$ cat src/rtl/pc_pipeline_unit_pkg.sv
// Shared definitions for the program counter and its PC-shadow chain.
package pc_pipeline_unit_pkg;

    // Control FSM encoding: normal flow, drain after halt, frozen after drain.
    typedef enum logic [1:0] {
        ST_RUN    = 2'b00,
        ST_DRAIN  = 2'b01,
        ST_HALTED = 2'b10
    } pc_state_e;

    localparam int          DEFAULT_ADDR_W   = 16;
    localparam int unsigned DEFAULT_RESET_PC = 32'd0;

endpackage

$ cat src/rtl/pc_pipeline_unit_shadow_stage.sv
// One PC-shadow stage: return-address payload plus valid bit.
// hold keeps the contents, bubble loads the payload but clears valid,
// shift loads payload and valid from the upstream source.
module pc_shadow_stage
    import pc_pipeline_unit_pkg::*;
#(
    parameter int ADDR_W = DEFAULT_ADDR_W
) (
    input  logic              clk,
    input  logic              rst_n,
    input  logic              hold,
    input  logic              bubble,
    input  logic              shift,
    input  logic [ADDR_W-1:0] d_pay,
    input  logic              d_vld,
    output logic [ADDR_W-1:0] q_pay,
    output logic              q_vld
);

    logic [ADDR_W-1:0] pay_r;
    logic              vld_r;

    // Stage register: hold has priority, then bubble, then a normal shift.
    always_ff @(posedge clk or negedge rst_n) begin
        if (!rst_n) begin
            pay_r <= '0;
            vld_r <= 1'b0;
        end else if (hold) begin
            pay_r <= pay_r;
            vld_r <= vld_r;
        end else if (bubble) begin
            pay_r <= d_pay;
            vld_r <= 1'b0;
        end else if (shift) begin
            pay_r <= d_pay;
            vld_r <= d_vld;
        end else begin
            pay_r <= pay_r;
            vld_r <= vld_r;
        end
    end

    assign q_pay = pay_r;
    assign q_vld = vld_r;

endmodule

$ cat src/rtl/pc_pipeline_unit.sv
// Fetch program counter plus a chain of return-address shadow stages.
// Handles stall bubbles, redirect with flush of younger stages, and a
// halt that drains the chain before freezing everything.
module pc_pipeline_unit
    import pc_pipeline_unit_pkg::*;
#(
    parameter int          ADDR_W         = DEFAULT_ADDR_W,
    parameter int          STAGES         = 3,
    parameter int          REDIRECT_STAGE = 1,
    parameter int unsigned RESET_PC       = DEFAULT_RESET_PC,
    parameter int unsigned INC            = 32'd1
) (
    input  logic                     clk,
    input  logic                     rst_n,
    input  logic                     stall,
    input  logic                     flow_change,
    input  logic [ADDR_W-1:0]        dst,
    input  logic                     halt,
    output logic [ADDR_W-1:0]        pc,
    output logic [STAGES*ADDR_W-1:0] pc_stage,
    output logic [STAGES-1:0]        vld_stage,
    output logic                     halted
);

    pc_state_e         state_r;
    pc_state_e         state_next_s;
    logic [ADDR_W-1:0] pc_r;
    logic [ADDR_W-1:0] pc_next_s;
    logic [ADDR_W-1:0] pc_inc_s;
    logic              halted_r;
    logic [STAGES-1:0] hold_s;
    logic [STAGES-1:0] bubble_s;
    logic [STAGES-1:0] shift_s;
    logic [STAGES-1:0] vld_s;
    logic [ADDR_W-1:0] pay_s [STAGES];

    // Wraps modulo 2^ADDR_W by construction.
    assign pc_inc_s = pc_r + ADDR_W'(INC);

    // Next-state, next-PC and per-stage controls from the registered state.
    always_comb begin
        state_next_s = state_r;
        pc_next_s    = pc_r;
        hold_s       = '0;
        bubble_s     = '0;
        shift_s      = '0;
        case (state_r)
            ST_RUN: begin
                shift_s = '1;
                if (flow_change) begin
                    // Redirect wins over stall and halt; squash younger stages.
                    pc_next_s = dst;
                    for (int i = 0; i < STAGES; i++) begin
                        bubble_s[i] = (i <= REDIRECT_STAGE);
                    end
                end else if (stall) begin
                    // Stage 0 re-presents its instruction; stage 1 gets a bubble.
                    hold_s[0]   = 1'b1;
                    bubble_s[1] = 1'b1;
                end else if (halt) begin
                    bubble_s[0]  = 1'b1;
                    state_next_s = ST_DRAIN;
                end else begin
                    pc_next_s = pc_inc_s;
                end
            end
            ST_DRAIN: begin
                shift_s     = '1;
                bubble_s[0] = 1'b1;
                if (flow_change) begin
                    // An older instruction redirected, so the halt never happened.
                    pc_next_s = dst;
                    for (int i = 0; i < STAGES; i++) begin
                        bubble_s[i] = (i <= REDIRECT_STAGE);
                    end
                    state_next_s = ST_RUN;
                end else if (vld_s == '0) begin
                    state_next_s = ST_HALTED;
                end else begin
                    state_next_s = ST_DRAIN;
                end
            end
            ST_HALTED: begin
                hold_s = '1;
            end
            default: begin
                // Unreachable encoding: freeze the chain and resume normal flow.
                hold_s       = '1;
                state_next_s = ST_RUN;
            end
        endcase
    end

    // PC, FSM state and halted flag registers.
    always_ff @(posedge clk or negedge rst_n) begin
        if (!rst_n) begin
            state_r  <= ST_RUN;
            pc_r     <= ADDR_W'(RESET_PC);
            halted_r <= 1'b0;
        end else begin
            state_r  <= state_next_s;
            pc_r     <= pc_next_s;
            halted_r <= (state_next_s == ST_HALTED);
        end
    end

    for (genvar g = 0; g < STAGES; g++) begin : g_stage
        logic [ADDR_W-1:0] d_pay_s;
        logic              d_vld_s;

        if (g == 0) begin : g_first
            assign d_pay_s = pc_inc_s;
            assign d_vld_s = 1'b1;
        end else begin : g_rest
            assign d_pay_s = pay_s[g-1];
            assign d_vld_s = vld_s[g-1];
        end

        pc_shadow_stage #(
            .ADDR_W (ADDR_W)
        ) u_stage (
            .clk    (clk),
            .rst_n  (rst_n),
            .hold   (hold_s[g]),
            .bubble (bubble_s[g]),
            .shift  (shift_s[g]),
            .d_pay  (d_pay_s),
            .d_vld  (d_vld_s),
            .q_pay  (pay_s[g]),
            .q_vld  (vld_s[g])
        );

        assign pc_stage[g*ADDR_W +: ADDR_W] = pay_s[g];
    end

    assign pc        = pc_r;
    assign vld_stage = vld_s;
    assign halted    = halted_r;

endmodule

$ cat config.mk
export PLATFORM = ihp-sg13g2
export DESIGN_NAME = pc_pipeline_unit
export DESIGN_NICKNAME = d
export VERILOG_FILES = /design/src/rtl/pc_pipeline_unit_pkg.sv /design/src/rtl/pc_pipeline_unit_shadow_stage.sv /design/src/rtl/pc_pipeline_unit.sv
export SDC_FILE = /design/constraint.sdc
export NUM_CORES = 1
export LEC_CHECK = 0
export ABC_AREA = 1
export BUFFER_PORTS_ARGS = -buffer_cell sg13g2_buf_2
export CAP_MARGIN = 40
export CORE_AREA = 17 17 190 150
export DETAILED_ROUTE_END_ITERATION = 8
export DIE_AREA = 0 0 207 167
export PLACE_DENSITY = 0.54
export SYNTH_ARGS = -nofsm -noshare
export SYNTH_HDL_FRONTEND = slang
export SYNTH_SLANG_ARGS = --single-unit
$ cat constraint.sdc
create_clock -name clk -period 4.5 [get_ports clk]
set_input_delay 1.125 -clock clk [delete_from_list [all_inputs] [get_ports clk]]
set_output_delay 1.125 -clock clk [all_outputs]
set_load 0.03 [all_outputs]
==> results by stage, run 1 <==
Worst setup path:
- In this run the worst setup path begins at flow_change.
- The type of the setup path with the least slack is input pin to flip-flop.
- The capturing element of the worst setup path is pc[10].
- The number of buffer and inverter instances along the worst setup path is 2.
- In this design, the stage delay of the slowest critical-path cell is between 0.3 and 0.4 ns.
- The critical path goes through buf_2 -> nor2_1 -> a21oi_1 -> nand3_1 -> inv_1 -> o21ai_1 -> a21oi_1 -> a21o_1.
- The destination of the worst register-to-register timing path is g_stage[0].u_stage.q_pay[15].
- The endpoint class of the critical path is a flip-flop.
- The highest fanout seen on the critical path is 8.
- The origin of the critical flop-to-flop path is pc[0].
- The kind of cell with the highest combined delay along the critical path is compound AO/OA/AOI/OAI gates.
- The slowest stage of the critical path is the sg13g2_nand3_1 cell.
- The data arrival at the endpoint of the critical path is around 2.4 ns.
- In this design, the critical path's most frequently occurring cell is sg13g2_a21oi_1.
- At the worst endpoint, the required time is 4.67 ns.
- The total number of cells along the worst setup path is 8.
- For flop-to-flop paths, the worst setup slack is between 2 and 2.5 ns.
- The number of cells on the worst reg-to-reg path is 9.
- The startpoint type of the worst setup path is an input pin.

Power:
- The portion of total power attributed to combinational logic is between 30% and 40%.
- The fraction of power spent switching nets is 31.2%.
- For this design the total switching power over the nets is about 960 uW.
- The power density over the cells is 429 nW/um^2.
- The maximum vdd ir drop is 0.00368 V.
- The internal power is 2120 uW.
- The sequential share of power is between 40% and 50%.
- The power share of the clock group is 24.6%.
- The analysis attributes to cell leakage a power of between 0.9 and 1 uW.

Route:
- Once detail routing completed, the nets flagged for antenna violations numbered 0.
- The number of optimization iterations in the first detailed-route pass is 4.
- The count of unresolved DRC violations after routing is 0.
- After the first detailed-routing iteration, the DRC count stood at 83.
- The amount of wire on Metal3 after detailed routing is about 6600 um.
- The routed design has roughly 12000 um of wire.
- The routed wire length on Metal4 is 28 um.
- The wire length per cell is approximately 29 um.
- The vias per cell is between 5 and 6.
- Detailed routing inserted a total of between 2000 and 2500 vias.
- For this block, wires on Metal2 add up to around 5600 um.

Floorplan:
- Once the floorplan was initialized, standard cells occupied about a quarter of the core.
- During I/O placement, the number of pins put on the boundary was 89.
- The placement row count is 34.
- The floorplan step defined a die boundary enclosing roughly 35000 sq um.
- Measured along the x axis, the die boundary spans 207 um.
- The core outline area is around 22000 sq um.
- The die outline height is 167 um.
- The tap cell count is 0.

STA:
- The number of pins with negative max-slew slack in the final report is 0.
- Based on the critical path, the design can be clocked at up to roughly 0.46 GHz.
- Setup repair after global routing left no endpoint under its margin.
- The hold violation count in the final report was 0.
- The final clock skew is 0.00434 ns.
- Adding up every negative setup slack in the final design gives 0 ns.
- The final cycle utilization of the critical path is around 49%.
- The clock period minus worst slack is between 2 and 2.5 ns.
- The slew of the pin with the lowest slew margin is 0.349 ns.
- The number of max-fanout violations in the final report is 1.
- The final number of setup-violating endpoints is 0.
- The relative slew slack is between 80% and 90%.

Synthesis:
- In the synthesized netlist, the number of instances is 301.
- In this run, synthesis produced a sequential element count of 69.
- When the netlist entered floorplanning its net count stood at about 320.
- The mapped cell area is roughly 5500 sq um.
- The per-instance average area after synthesis is 18.3 sq um.
- The yosys synthesis warning count is 1.
- The share of the yosys chip area belonging to registers is 61.4%.
- Synthesis instantiated 22 different standard cells from the library.

Placement:
- The half-perimeter wire length after placement is roughly 9900 um.
- The congestion estimate from routability-driven global placement came to ~0.50.
- The number of input and output port buffers inserted is about 90.
- The cell count after placement is between 300 and 400.

Global routing:
- Summed over all layers, the global routing overflow is 0.
- Global routing used approximately 4.9% of the available tracks across all layers.
- The first global-routing pass estimated approximately 19000 um of wire.
- The initial antenna violation count is 0.
- The via count of the first global-routing pass was 2662.
- The maximum number of pins on one net before global-route repair is 17.

Clock network:
- The number of hold-repair buffers added at the cts stage is 0.
- The maximum buffer depth of the clock tree is 2.
- The total number of clock tree sinks is just under 70.
- TritonCTS built the clock tree.
- Counting the buffers created by CTS gives 17.
- CTS placed an instance of sg13g2_buf_8 at the clock tree root.
- Once the clock tree was built, the resizer swapped 0 gates to a different size.
- Buffers added to address setup during post-CTS repair amount to 0.
- In this run the number of H-tree levels came out at 4.
- Clock-pin slew was measured on the worst setup and hold paths at around 0.030 ns.
- The clock insertion delay at the later pin of the skew report is 0.29 ns.

Job:
- Across the run, the number of max-cap violations was 0.

Finish:
- Excluding fillers, the count of instances in the completed layout stands at about 430.
- The final-stage net count is 439.
- Measured on the finished design, the core utilization comes to between 30% and 40%.
- The library cell used most frequently in the layout, excluding fill and tap cells, is sg13g2_buf_2.
- The layout has approximately 1500 filler cells.
- The top cell types in the final layout, fill and taps aside, are 88 x sg13g2_buf_2, 69 x sg13g2_dfrbpq_1, 42 x sg13g2_inv_1.
- The relative area change from synthesis to final layout is 30.4%.
- 0 antenna diodes ended up in the layout.
- The layout cell share with drive strength beyond 1 is 25.5%.

Worst hold path:
- The worst hold-check path type is flip-flop to flip-flop.

Status:
- The final reports fail on max-fanout violations.
- The flow ran to the end, but the final reports show violations.
==> cell usage after synthesis <==
library cell	count	area, sq um
sg13g2_xnor2_1	7	102
sg13g2_nand2_2	1	10.9
sg13g2_nor2_1	23	167
sg13g2_buf_4	1	14.5
sg13g2_nand4_1	2	21.8
sg13g2_o21ai_1	36	327
sg13g2_nor3_2	3	49.0
sg13g2_and2_1	1	9.07
sg13g2_a21oi_1	34	308
sg13g2_nor3_1	2	18.1
sg13g2_nand2_1	32	232
sg13g2_inv_1	31	169
sg13g2_nor2b_1	1	9.07
sg13g2_buf_1	16	116
sg13g2_xor2_1	2	29.0
sg13g2_mux2_1	17	308
sg13g2_a22oi_1	4	43.4
sg13g2_nand2b_1	7	63.5
sg13g2_nand3_1	7	63.5
sg13g2_a21o_1	4	50.8
sg13g2_dfrbpq_1	69	3380
sg13g2_or2_1	1	9.07
==> flip-flops by register name, indices dropped and copies added, names as in the netlist <==
register               flops
g_stage.u_stage.q_vld      3
pc                        16
state_r                    1
halted                     1
g_stage.u_stage.q_pay     48
==> per-stage QoR <==
stage	hold WS [ns]	cell area [sq um]	setup slack [ns]	total power, uW
after global placement	0.280	6360	2.06	2350
after global routing	0.306	7170	2.12	3260
final	0.288	7170	2.32	3080
after floorplan	0.271	5500	2.50	1970
after CTS	0.293	7170	2.30	3130
after detailed placement	0.283	6360	1.98	2360
==> how the worst min path moves through the flow <==
stage | slack [ns] | cells after the start | from | end
6_report | 0.29 | 2 | g_stage[2].u_stage.q_pay[8] | g_stage[2].u_stage.q_pay[8]
5_1_grt | 0.31 | 2 | g_stage[2].u_stage.q_pay[8] | g_stage[2].u_stage.q_pay[8]
4_1_cts | 0.29 | 2 | g_stage[2].u_stage.q_pay[9] | g_stage[2].u_stage.q_pay[9]
3_5_place_dp | 0.28 | 2 | g_stage[2].u_stage.q_pay[9] | g_stage[2].u_stage.q_pay[9]
3_3_place_gp | 0.28 | 2 | g_stage[2].u_stage.q_pay[9] | g_stage[2].u_stage.q_pay[9]
2_1_floorplan | 0.27 | 1 | state_r[0] | halted
==> power groups by stage <==
| stage | Clock (uW) | Sequential, uW | Combinational, uW |
|---|---|---|---|
| finish | 758 | 1390 | 938 |
| global route | 798 | 1430 | 1030 |
| CTS | 774 | 1400 | 962 |
| detailed placement | 0 | 1400 | 959 |
| global placement | 0 | 1400 | 952 |
| floorplan | 0 | 1600 | 369 |
==> cell families after synthesis <==
logic type | Yosys count | share of synthesized area, %
flops | 69 | 61.4
xor+xnor | 9 | 2.37
mux | 17 | 5.61
compound gates | 78 | 13.3
simple gates | 80 | 11.9
buf+inv | 48 | 5.44
==> cell type report <==
| type | count | area, sq um | area share [%] |
|---|---|---|---|
| Sequential cell | 69 | 3380 | 47.1 |
| Multi-Input combinational cell | 184 | 1820 | 25.4 |
| Timing Repair Buffer | 115 | 994 | 13.9 |
| Clock buffer | 17 | 749 | 10.4 |
| Inverter | 31 | 169 | 2.35 |
| Clock inverter | 11 | 59.9 | 0.835 |
==> worst reg2reg max path: stages (launching register included) <==
cell	delay, ns
sg13g2_dfrbpq_1	0.28
sg13g2_nand2_2	0.11
sg13g2_nor3_2	0.13
sg13g2_nand4_1	0.28
sg13g2_nor3_2	0.21
sg13g2_nand4_1	0.36
sg13g2_nor3_2	0.19
sg13g2_nand3_1	0.15
sg13g2_and2_1	0.12
sg13g2_a21oi_1	0.06
==> metal layers <==
metal | global-route usage [%] | share of wire [%] | vias up
Metal5 | 0 | 0 | -
Metal1 | - | - | 1300
Metal2 | 9.90 | 46 | 1087
Metal4 | 0 | 0.23 | 0
Metal3 | 9.64 | 54 | 7
Note: power is estimated with default switching activity, not from simulation.
==> run 2: changes to the inputs <==
--- a/config.mk
+++ b/config.mk
@@ -5,13 +5,13 @@
 export SDC_FILE = /design/constraint.sdc
 export NUM_CORES = 1
 export LEC_CHECK = 0
-export ABC_AREA = 1
+export ABC_AREA = 0
 export BUFFER_PORTS_ARGS = -buffer_cell sg13g2_buf_2
 export CAP_MARGIN = 40
-export CORE_AREA = 17 17 190 150
+export CORE_AREA = 17 17 194 153
 export DETAILED_ROUTE_END_ITERATION = 8
-export DIE_AREA = 0 0 207 167
-export PLACE_DENSITY = 0.54
+export DIE_AREA = 0 0 211 170
+export PLACE_DENSITY = 0.53
 export SYNTH_ARGS = -nofsm -noshare
 export SYNTH_HDL_FRONTEND = slang
 export SYNTH_SLANG_ARGS = --single-unit
==> constraint.sdc (replaced) <==
create_clock -name clk -period 2.13 [get_ports clk]
set_input_delay 0.5325 -clock clk [delete_from_list [all_inputs] [get_ports clk]]
set_output_delay 0.5325 -clock clk [all_outputs]
set_load 0.03 [all_outputs]
==> run 2 against run 1 <==
Final area is 4.0% higher. First-iteration DRC count is 6.0% higher. Highest routed layer unchanged. Critical endpoint is now pc[14]. Via count is 4.7% higher. Largest power group unchanged. The run still ends with max-fanout violations unresolved. Flip-flop and latch count stayed put. Critical path depth is 3 lower. Synthesized area is 4.5% higher. Core utilization is 0.47 points lower.
==> results by stage, run 2 <==
Synthesis:
- By instance count, the leading cell after synthesis is sg13g2_dfrbpq_1.
- The largest family of logic cells by synthesized area is compound AO/OA/AOI/OAI gates.
- The post-synthesis compound-gate area fraction is 12.0% (-1.2 points).
- The share of the yosys chip area belonging to registers came to 58.8% (-2.6 points).
- The net count of the mapped netlist is 312 (-3.1%).
- The number of distinct standard cells referenced by the synthesized netlist came to 30 (+36%).
- The per-instance average area after synthesis came to 19.7 sq um (+8.0%).
- The post-synthesis sequential element count was 69 (unchanged).
- The multiplexer share of the synthesized area is 10.4% (+4.8 points).
- The simple logic cell fraction of the synthesized area was 11.0% (-0.88 points).
- The area share of the leading cell type in the synthesized netlist is 58.8% (-2.6 points).
- Of all cell types, the one taking the most synthesized area is sg13g2_dfrbpq_1.
- Among all flip-flop cells after synthesis, the most frequent one is sg13g2_dfrbpq_1.
- The yosys synthesis warning count is 1 (unchanged).
- The mapped cell area is 5750 sq um (+4.5%).
- The synthesized instance count was 291 (-3.3%).
- The share of the synthesized netlist area taken by xor and xnor gates is 3.79% (+1.4 points).
- Yosys attributes the largest share of cell area to sg13g2_dfrbpq_1 59%, sg13g2_mux2_1 10%, sg13g2_o21ai_1 6.6%, sg13g2_nand2_1 3.5%, sg13g2_xnor2_1 2.5%.
- Counting instances in the post-synthesis netlist gives the leading cell types as 69 x sg13g2_dfrbpq_1, 42 x sg13g2_o21ai_1, 33 x sg13g2_mux2_1.

STA:
- The relative slew slack is 84.5% (-1.6 points).
- Setup repair after global routing left no endpoint under its margin.
- The slew of the pin with the lowest slew margin is 0.388 ns (+0.0390 ns).
- The number of pins with negative max-slew slack in the final report is 0 (unchanged).
- The clock period minus worst slack is 1.51 ns.
- The highest attainable clock frequency is 0.663 GHz.
- The sum of negative setup slack is 0 ns (unchanged).
- In the finished design, the share of the clock period the worst path needs comes to a little over two thirds.
- The hold violation count in the final report was 0 (unchanged).
- The final number of setup-violating endpoints is 0 (unchanged).
- The final clock skew came to 0.00506 ns (+0.000718 ns).
- The number of max-fanout violations in the final report was 1 (unchanged).

Status:
- The checks that failed: max-fanout violations.
- The run finished, with violations left.

Clock network:
- The number of hold-repair buffers added at the cts stage is 0 (unchanged).
- The total number of H-tree levels came to 4 (unchanged).
- The maximum buffer depth of the clock tree is 2 (unchanged).
- The number of cells upsized or downsized after cts is 0 (unchanged).
- The root buffer cell is sg13g2_buf_8.
- The number of buffers created by CTS is 17 (unchanged).
- The total number of clock tree sinks was 69 (unchanged).
- The clock input transition at the sequential cells of the worst setup and hold paths is 0.03 ns (about the same).
- The count of buffers added by post-CTS timing repair for setup is 0 (unchanged).
- The clock insertion delay at the later pin of the skew report is 0.29 ns (about the same).
- The CTS tree is built.

Finish:
- The top cell types in the final layout, fill and taps aside, are 88 x sg13g2_buf_2, 69 x sg13g2_dfrbpq_1, 42 x sg13g2_o21ai_1.
- The layout cell share with drive strength beyond 1 is 25.8% (+0.24 points).
- The post-layout instance count excluding filler cells is 423 (-0.94%).
- Relative to the synthesized area, the layout overhead comes to 29.8%.
- The number of flip-flops under the largest register name was 48 (unchanged).
- The antenna diode instance count came to 0 (unchanged).
- The final-stage net count is 435 (-0.91%).
- The most common library cell in the layout ignoring fill and taps is sg13g2_buf_2.

Floorplan:
- The I/O pin total is 89 (unchanged).
- The initial cell density of the core is 24.6% (-0.25 points).
- The placement row count came to 35 (+2.9%).
- The horizontal die dimension is 211 um (+1.9%).
- The overall die area is 35900 sq um (+3.8%).
- The core outline area is 23400 sq um (+5.5%).
- The tap cell count was 0 (unchanged).
- The die outline height is 170 um (+1.8%).

Global routing:
- The via count of the first global-routing pass is 2704 (+1.6%).
- The first-pass GRT wire length was 19300 um (+3.1%).
- The total congestion overflow is 0 (unchanged).
- The global-route usage over all layers is 4.88% (-0.015 points).
- The initial antenna violation count is 0 (unchanged).
- The maximum number of pins on one net before global-route repair is 17 (unchanged).

Route:
- The number of optimization iterations in the first detailed-route pass came to 4 (unchanged).
- The wire length per cell is 29.8 um (+3.8%).
- The count of unresolved DRC violations after routing is 0 (unchanged).
- The remaining number of nets flagged by the antenna check after routing came to 0 (unchanged).
- The vias after detailed routing is 2507 (+4.7%).
- The total detailed-routing wirelength was 12600 um (+2.8%).
- The violation count after the first detailed-route iteration is 88 (+6.0%).
- The vias per cell is 5.93 (+5.7%).

Worst setup path:
- The origin of the critical flop-to-flop path is pc[1].
- The data required time at the worst endpoint is 2.29 ns (-2.38 ns).
- STA classifies the critical path endpoint as a flip-flop.
- The reg2reg setup slack is 0.62 ns (-1.87 ns).
- The number of cells on the worst reg-to-reg path came to 5 (-4).
- Tracing the worst setup path back leads to its startpoint at pc[1].
- The startpoint type of the worst setup path is a flip-flop.
- The highest fanout seen on the critical path was 7 (-1).
- The worst setup path is of the flip-flop to flip-flop kind.
- The data arrival at the endpoint of the critical path is 1.67 ns (-0.69 ns).
- The endpoint identified for the worst register-to-register timing path is pc[14].

Power:
- The power density over the cells is 878 nW/um^2 (+100%).
- The maximum vdd ir drop is 0.00839 V (+130%).
- The leakage power of the design came to 1.05 uW (+7.0%).

Job:
- The reported max-cap violation count was 0 (unchanged).

Placement:
- The final estimated routing congestion in global placement came to 0.505 (about the same).
- The number of input and output port buffers inserted is 88 (unchanged).
- The cell count after placement came to 395 (-1.0%).
- The half-perimeter wire length after placement is 9990 um (+0.84%).

Worst hold path:
- The capture endpoint of the worst hold path is g_stage[0].u_stage.q_pay[0].
- The cell depth of the worst hold path is 2 (unchanged).
- The worst hold-check path type is flip-flop to flip-flop.
- The critical hold path startpoint is g_stage[0].u_stage.q_pay[0].
## run 2: changes by cell type after synthesis, moves of 2 or more
cell | before | now
sg13g2_nor4_2 | 0 | 2
sg13g2_nand3_1 | 7 | 10
sg13g2_xor2_1 | 2 | 5
sg13g2_a21o_1 | 4 | 6
sg13g2_nor2_1 | 23 | 5
sg13g2_buf_1 | 16 | 19
sg13g2_nor3_2 | 3 | 0
sg13g2_o21ai_1 | 36 | 42
sg13g2_a22oi_1 | 4 | 11
sg13g2_xnor2_1 | 7 | 10
sg13g2_a21oi_1 | 34 | 11
sg13g2_nand2_1 | 32 | 28
sg13g2_inv_1 | 31 | 12
sg13g2_mux2_1 | 17 | 33
## run 2: stage by stage
stage	utilization (%)	worst slack (ns)	power [uW]	hold WS, ns	instance area [sq um]
floorplan	-	0.736	4230	0.277	5750
global placement	28.5	0.478	4990	0.288	6650
CTS	31.9	0.594	6640	0.305	7460
finish	31.9	0.622	6550	0.299	7460
detailed placement	28.5	0.439	5010	0.295	6650
global route	31.9	0.427	6890	0.319	7460
## run 2: worst max-delay path by stage
stage                                         endpoint  slack, ns  depth (start not counted)
after floorplan                                 pc[11]       0.74                          6
after global placement                           pc[5]       0.48                          7
after detailed placement                        pc[12]       0.44                          7
after CTS                 g_stage[0].u_stage.q_pay[14]       0.59                          5
after global routing      g_stage[0].u_stage.q_pay[14]       0.43                          5
final                                           pc[14]       0.62                          5
## run 2: layout make-up
type                            count  area (sq um)
Clock buffer                       17           749
Clock inverter                     11          59.9
Fill cell                        1515         15900
Inverter                           12          65.3
Multi-Input combinational cell    189          2140
Sequential cell                    69          3380
Timing Repair Buffer              125          1070
## run 2: routing by layer
| layer | GRT usage (%) | wire (um) | vias to the layer above |
|---|---|---|---|
| Metal5 | 0 | 0 | - |
| Metal4 | 0.214 | 187 | 0 |
| Metal3 | 8.40 | 6100 | 26 |
| Metal2 | 11.3 | 6320 | 1155 |
| Metal1 | - | - | 1326 |
## run 2: kinds of logic (layout without fill, tap and decap cells)
logic type      count (synthesis)  count (layout)
buf+inv                        33             165
simple gates                   70              70
compound gates                 71              71
xor+xnor                       15              15
flops                          69              69
mux                            33              33
## run 2: where the power goes
group          internal [uW]  total (uW)  switching (uW)
registers               2610        2950             334
logic                    812        1990            1180
clock network           1140        1610             471
## run 2: critical path: stages (launching register included)
cell and delay (ns):
sg13g2_dfrbpq_1 0.25, sg13g2_nand3_1 0.37, sg13g2_nor4_2 0.32, sg13g2_nand2_1 0.22, sg13g2_o21ai_1 0.14, sg13g2_a22oi_1 0.09
==> run 3: changes to the inputs <==
--- a/config.mk
+++ b/config.mk
@@ -5,13 +5,13 @@
 export SDC_FILE = /design/constraint.sdc
 export NUM_CORES = 1
 export LEC_CHECK = 0
-export ABC_AREA = 0
+export ABC_AREA = 1
 export BUFFER_PORTS_ARGS = -buffer_cell sg13g2_buf_2
 export CAP_MARGIN = 40
-export CORE_AREA = 17 17 194 153
+export CORE_AREA = 17 17 190 150
 export DETAILED_ROUTE_END_ITERATION = 8
-export DIE_AREA = 0 0 211 170
-export PLACE_DENSITY = 0.53
+export DIE_AREA = 0 0 207 167
+export PLACE_DENSITY = 0.55
 export SYNTH_ARGS = -nofsm -noshare
 export SYNTH_HDL_FRONTEND = slang
 export SYNTH_SLANG_ARGS = --single-unit
==> constraint.sdc (replaced) <==
create_clock -name clk -period 1.2 [get_ports clk]
set_input_delay 0.3 -clock clk [delete_from_list [all_inputs] [get_ports clk]]
set_output_delay 0.3 -clock clk [all_outputs]
set_load 0.03 [all_outputs]
==> run 3 against run 2 <==
The flow finishes with violations (max-fanout violations, negative setup slack). Via count decreased by 0.32%. First-iteration DRC count is 51% higher. Total power rose by 82%. Register-to-register slack lost 0.81 ns. Sequential power up 74%. Clock skew grew 0.0018 ns. Core utilization up 2.5 points.
==> results by stage, run 3 (synthesis gave the netlist of run 1 again) <==
Clock network:
- The total number of clock tree sinks came to 69 (unchanged).
- The root buffer cell is sg13g2_buf_8.
- The maximum buffer depth of the clock tree came to 2 (unchanged).
- The total number of H-tree levels was 4 (unchanged).
- The CTS tree is built.
- The number of buffers created by CTS came to 17 (unchanged).
- The clock insertion delay at the later pin of the skew report is 0.29 ns (about the same).
- The clock input transition at the sequential cells of the worst setup and hold paths is 0.03 ns (about the same).
- The number of hold-repair buffers added at the cts stage came to 0 (unchanged).

STA:
- The number of max-fanout violations in the final report came to 1 (unchanged).
- The slack of the critical path is -0.184 ns (-0.806 ns).
- The slew of the pin with the lowest slew margin is 0.204 ns (-0.184 ns).
- The worst hold slack after final layout is 0.228 ns (-0.0717 ns).
- The final number of setup-violating endpoints is 13 (+13).
- The sum of negative setup slack is -1.36 ns (-1.36 ns).
- The hold violation count in the final report was 0 (unchanged).
- The relative slew slack is 91.9% (+7.3 points).
- The final cycle utilization of the critical path is 115% (+45 points).
- The final clock skew is 0.00684 ns (+0.00178 ns).
- The highest attainable clock frequency is 0.723 GHz (+9.0%).
- Setup repair after global routing could not meet its margin everywhere.
- The number of pins with negative max-slew slack in the final report is 0 (unchanged).
- The clock period minus worst slack is 1.38 ns (-0.124 ns).

Global routing:
- The initial antenna violation count is 0 (unchanged).
- The total congestion overflow is 0 (unchanged).
- The global-route usage over all layers was 5.00% (+0.12 points).
- The via count of the first global-routing pass is 2801 (+3.6%).
- The first-pass GRT wire length is 19400 um (+0.78%).
- The maximum number of pins on one net before global-route repair is 17 (unchanged).

Power:
- The net switching power is 3710 uW (+87%).
- The sequential share of power is 43.1% (-1.9 points).
- The internal power is 8210 uW (+80%).
- The fraction of power spent switching nets is 31.1% (+0.80 points).
- The final total power is 11900 uW (+82%).
- The maximum vdd ir drop is 0.0167 V (+100%).
- The power density over the cells is 1560 nW/um^2 (+78%).
- The leakage power of the design is 0.958 uW (-8.4%).
- The power share of the clock group came to 24.3% (-0.3 points).
- The portion of total power attributed to combinational logic is 32.6% (+2.2 points).

Worst hold path:
- The worst hold-check path type is input pin to flip-flop.
- The worst hold path terminates at pc[8].
- The cell depth of the worst hold path is 3 (+1).
- In this run the most critical hold path is launched from dst[8].

Worst setup path:
- The endpoint class of the critical path is a flip-flop.
- The worst setup path is launched from a flip-flop.
- The data required time at the worst endpoint came to 1.36 ns (-0.93 ns).
- The highest fanout seen on the critical path was 4 (-3).
- The signal on the critical path passes through nand2_2 -> nor3_2 -> nand4_1 -> nor3_2 -> nand4_1 -> buf_4 -> nor3_2 -> xor2_1 -> nor2_1 -> o21ai_1.
- Among the stages of the critical path, the cell type that occurs most often is sg13g2_nor3_2.
- The origin of the critical flop-to-flop path is pc[1].
- The reg2reg setup slack is -0.18 ns (-0.81 ns).
- The data arrival at the endpoint of the critical path is 1.55 ns (-0.12 ns).
- The stage delay of the slowest cell on the critical path is 0.19 ns (-0.18 ns).
- The destination of the worst register-to-register timing path is pc[14].
- The slowest stage of the critical path belongs to the cell sg13g2_dfrbpq_2.
- The number of cells on the worst reg-to-reg path is 10 (+5).
- The critical path is of the flip-flop to flip-flop type.

Floorplan:
- The initial cell density of the core is 24.8% (+0.25 points).
- The tap cell count is 0 (unchanged).
- The I/O pin total is 89 (unchanged).
- The horizontal die dimension is 207 um (-1.9%).
- The die outline height is 167 um (-1.8%).
- The core outline area was 22100 sq um (-5.2%).
- The overall die area is 34600 sq um (-3.6%).
- The placement row count was 34 (-2.9%).

Finish:
- The number of flip-flops under the largest register name is 48 (unchanged).
- The layout cell share with drive strength beyond 1 is 28.9% (+3.2 points).
- The antenna diode instance count is 0 (unchanged).
- The post-layout utilization of the core is 34.4% (+2.5 points).
- The relative area change from synthesis to final layout is 38.6%.
- Leaving out fill and tap cells, the most frequent cell in the layout is sg13g2_buf_2.
- The post-layout instance count excluding filler cells is 470 (+11%).
- The final-stage net count is 478 (+9.9%).
- Leaving out fill and tap cells, the most frequent cells in the layout are 95 x sg13g2_buf_2, 65 x sg13g2_dfrbpq_1, 56 x sg13g2_buf_1.

Route:
- The number of optimization iterations in the first detailed-route pass is 4 (unchanged).
- The count of unresolved DRC violations after routing was 0 (unchanged).
- The violation count after the first detailed-route iteration came to 133 (+51%).
- The wire length per cell is 26.7 um (-10%).
- The vias after detailed routing is 2499 (-0.32%).
- The total detailed-routing wirelength is 12600 um (-0.26%).
- The highest metal layer carrying signal wires in the routed design is Metal4.
- The Metal2 layer wirelength in the final routing came to 6210 um (-1.6%).
- The remaining number of nets flagged by the antenna check after routing came to 0 (unchanged).
- The routed wire length on Metal4 is 14 um (-93%).
- The vias per cell is 5.32 (-10%).
- The amount of wire on Metal3 after detailed routing is 6340 um (+4.0%).

Job:
- The reported max-cap violation count is 0 (unchanged).

Status:
- The flow ran to the end, but the final reports show violations.
- The final reports fail on max-fanout violations, negative setup slack.

Placement:
- The half-perimeter wire length after placement came to 10100 um (+1.4%).
- The number of input and output port buffers inserted came to 88 (unchanged).
- The final estimated routing congestion in global placement was 0.501 (-0.83%).
- The cell count after placement was 434 (+9.9%).
[run 3: cell types whose count changed in the layout (fill, tap and decap cells not counted), sizes merged, moves of 5 or more]
cell / before / now
nor2: 6 / 23
inv: 23 / 42
a21oi: 12 / 34
a22oi: 11 / 4
buf: 142 / 175
mux2: 33 / 17
nand2: 28 / 33
o21ai: 42 / 36
[run 3: repair_timing]
item                       in CTS  in global routing
setup endpoints to repair      13                 17
resized for setup               2                  5
pin swaps                       5                  4
setup buffers                   1                  5
[run 3: worst max-delay path by stage]
stage | start | endpoint | slack (ns) | cells after the start
after detailed placement | pc[1] | pc[14] | -0.19 | 10
after floorplan | pc[0] | pc[14] | -0.44 | 9
after global routing | pc[1] | pc[15] | -0.34 | 12
after CTS | pc[1] | pc[14] | -0.17 | 10
after global placement | pc[2] | pc[14] | -0.15 | 10
final | pc[1] | pc[14] | -0.18 | 10
[run 3: metal layers]
layer | track usage [%] | up-vias
Metal5 | 0 | -
Metal4 | 0 | 0
Metal3 | 9.26 | 6
Metal2 | 10.8 | 1109
Metal1 | - | 1384
[run 3: stage by stage]
| stage | area, sq um | setup slack [ns] |
|---|---|---|
| floorplan | 5520 | -0.445 |
| global placement | 6730 | -0.154 |
| detailed placement | 6730 | -0.186 |
| CTS | 7580 | -0.175 |
| global route | 7620 | -0.340 |
| finish | 7620 | -0.184 |
[run 3: power groups by stage]
stage / Combinational [uW] / Sequential, uW / Clock, uW
after floorplan: 1400 / 6020 / 0
after global placement: 3910 / 5140 / 0
after detailed placement: 3920 / 5180 / 0
after CTS: 3940 / 5170 / 2950
after global routing: 4270 / 5280 / 3050
final: 3880 / 5140 / 2900
[run 3: critical path, delay by kind of cell (launching register included)]
| family | cells | cell delay [ns] |
|---|---|---|
| compound gates | 1 | 0.08 |
| xor+xnor | 1 | 0.16 |
| buf+inv | 1 | 0.11 |
| flops | 1 | 0.19 |
| simple gates | 7 | 0.72 |
[run 3: area by class of cell]
cell class	count	area, sq um
Multi-Input combinational cell	184	1850
Sequential cell	69	3390
Fill cell	1446	14500
Clock inverter	11	59.9
Inverter	31	174
Clock buffer	21	778
Timing Repair Buffer	154	1380
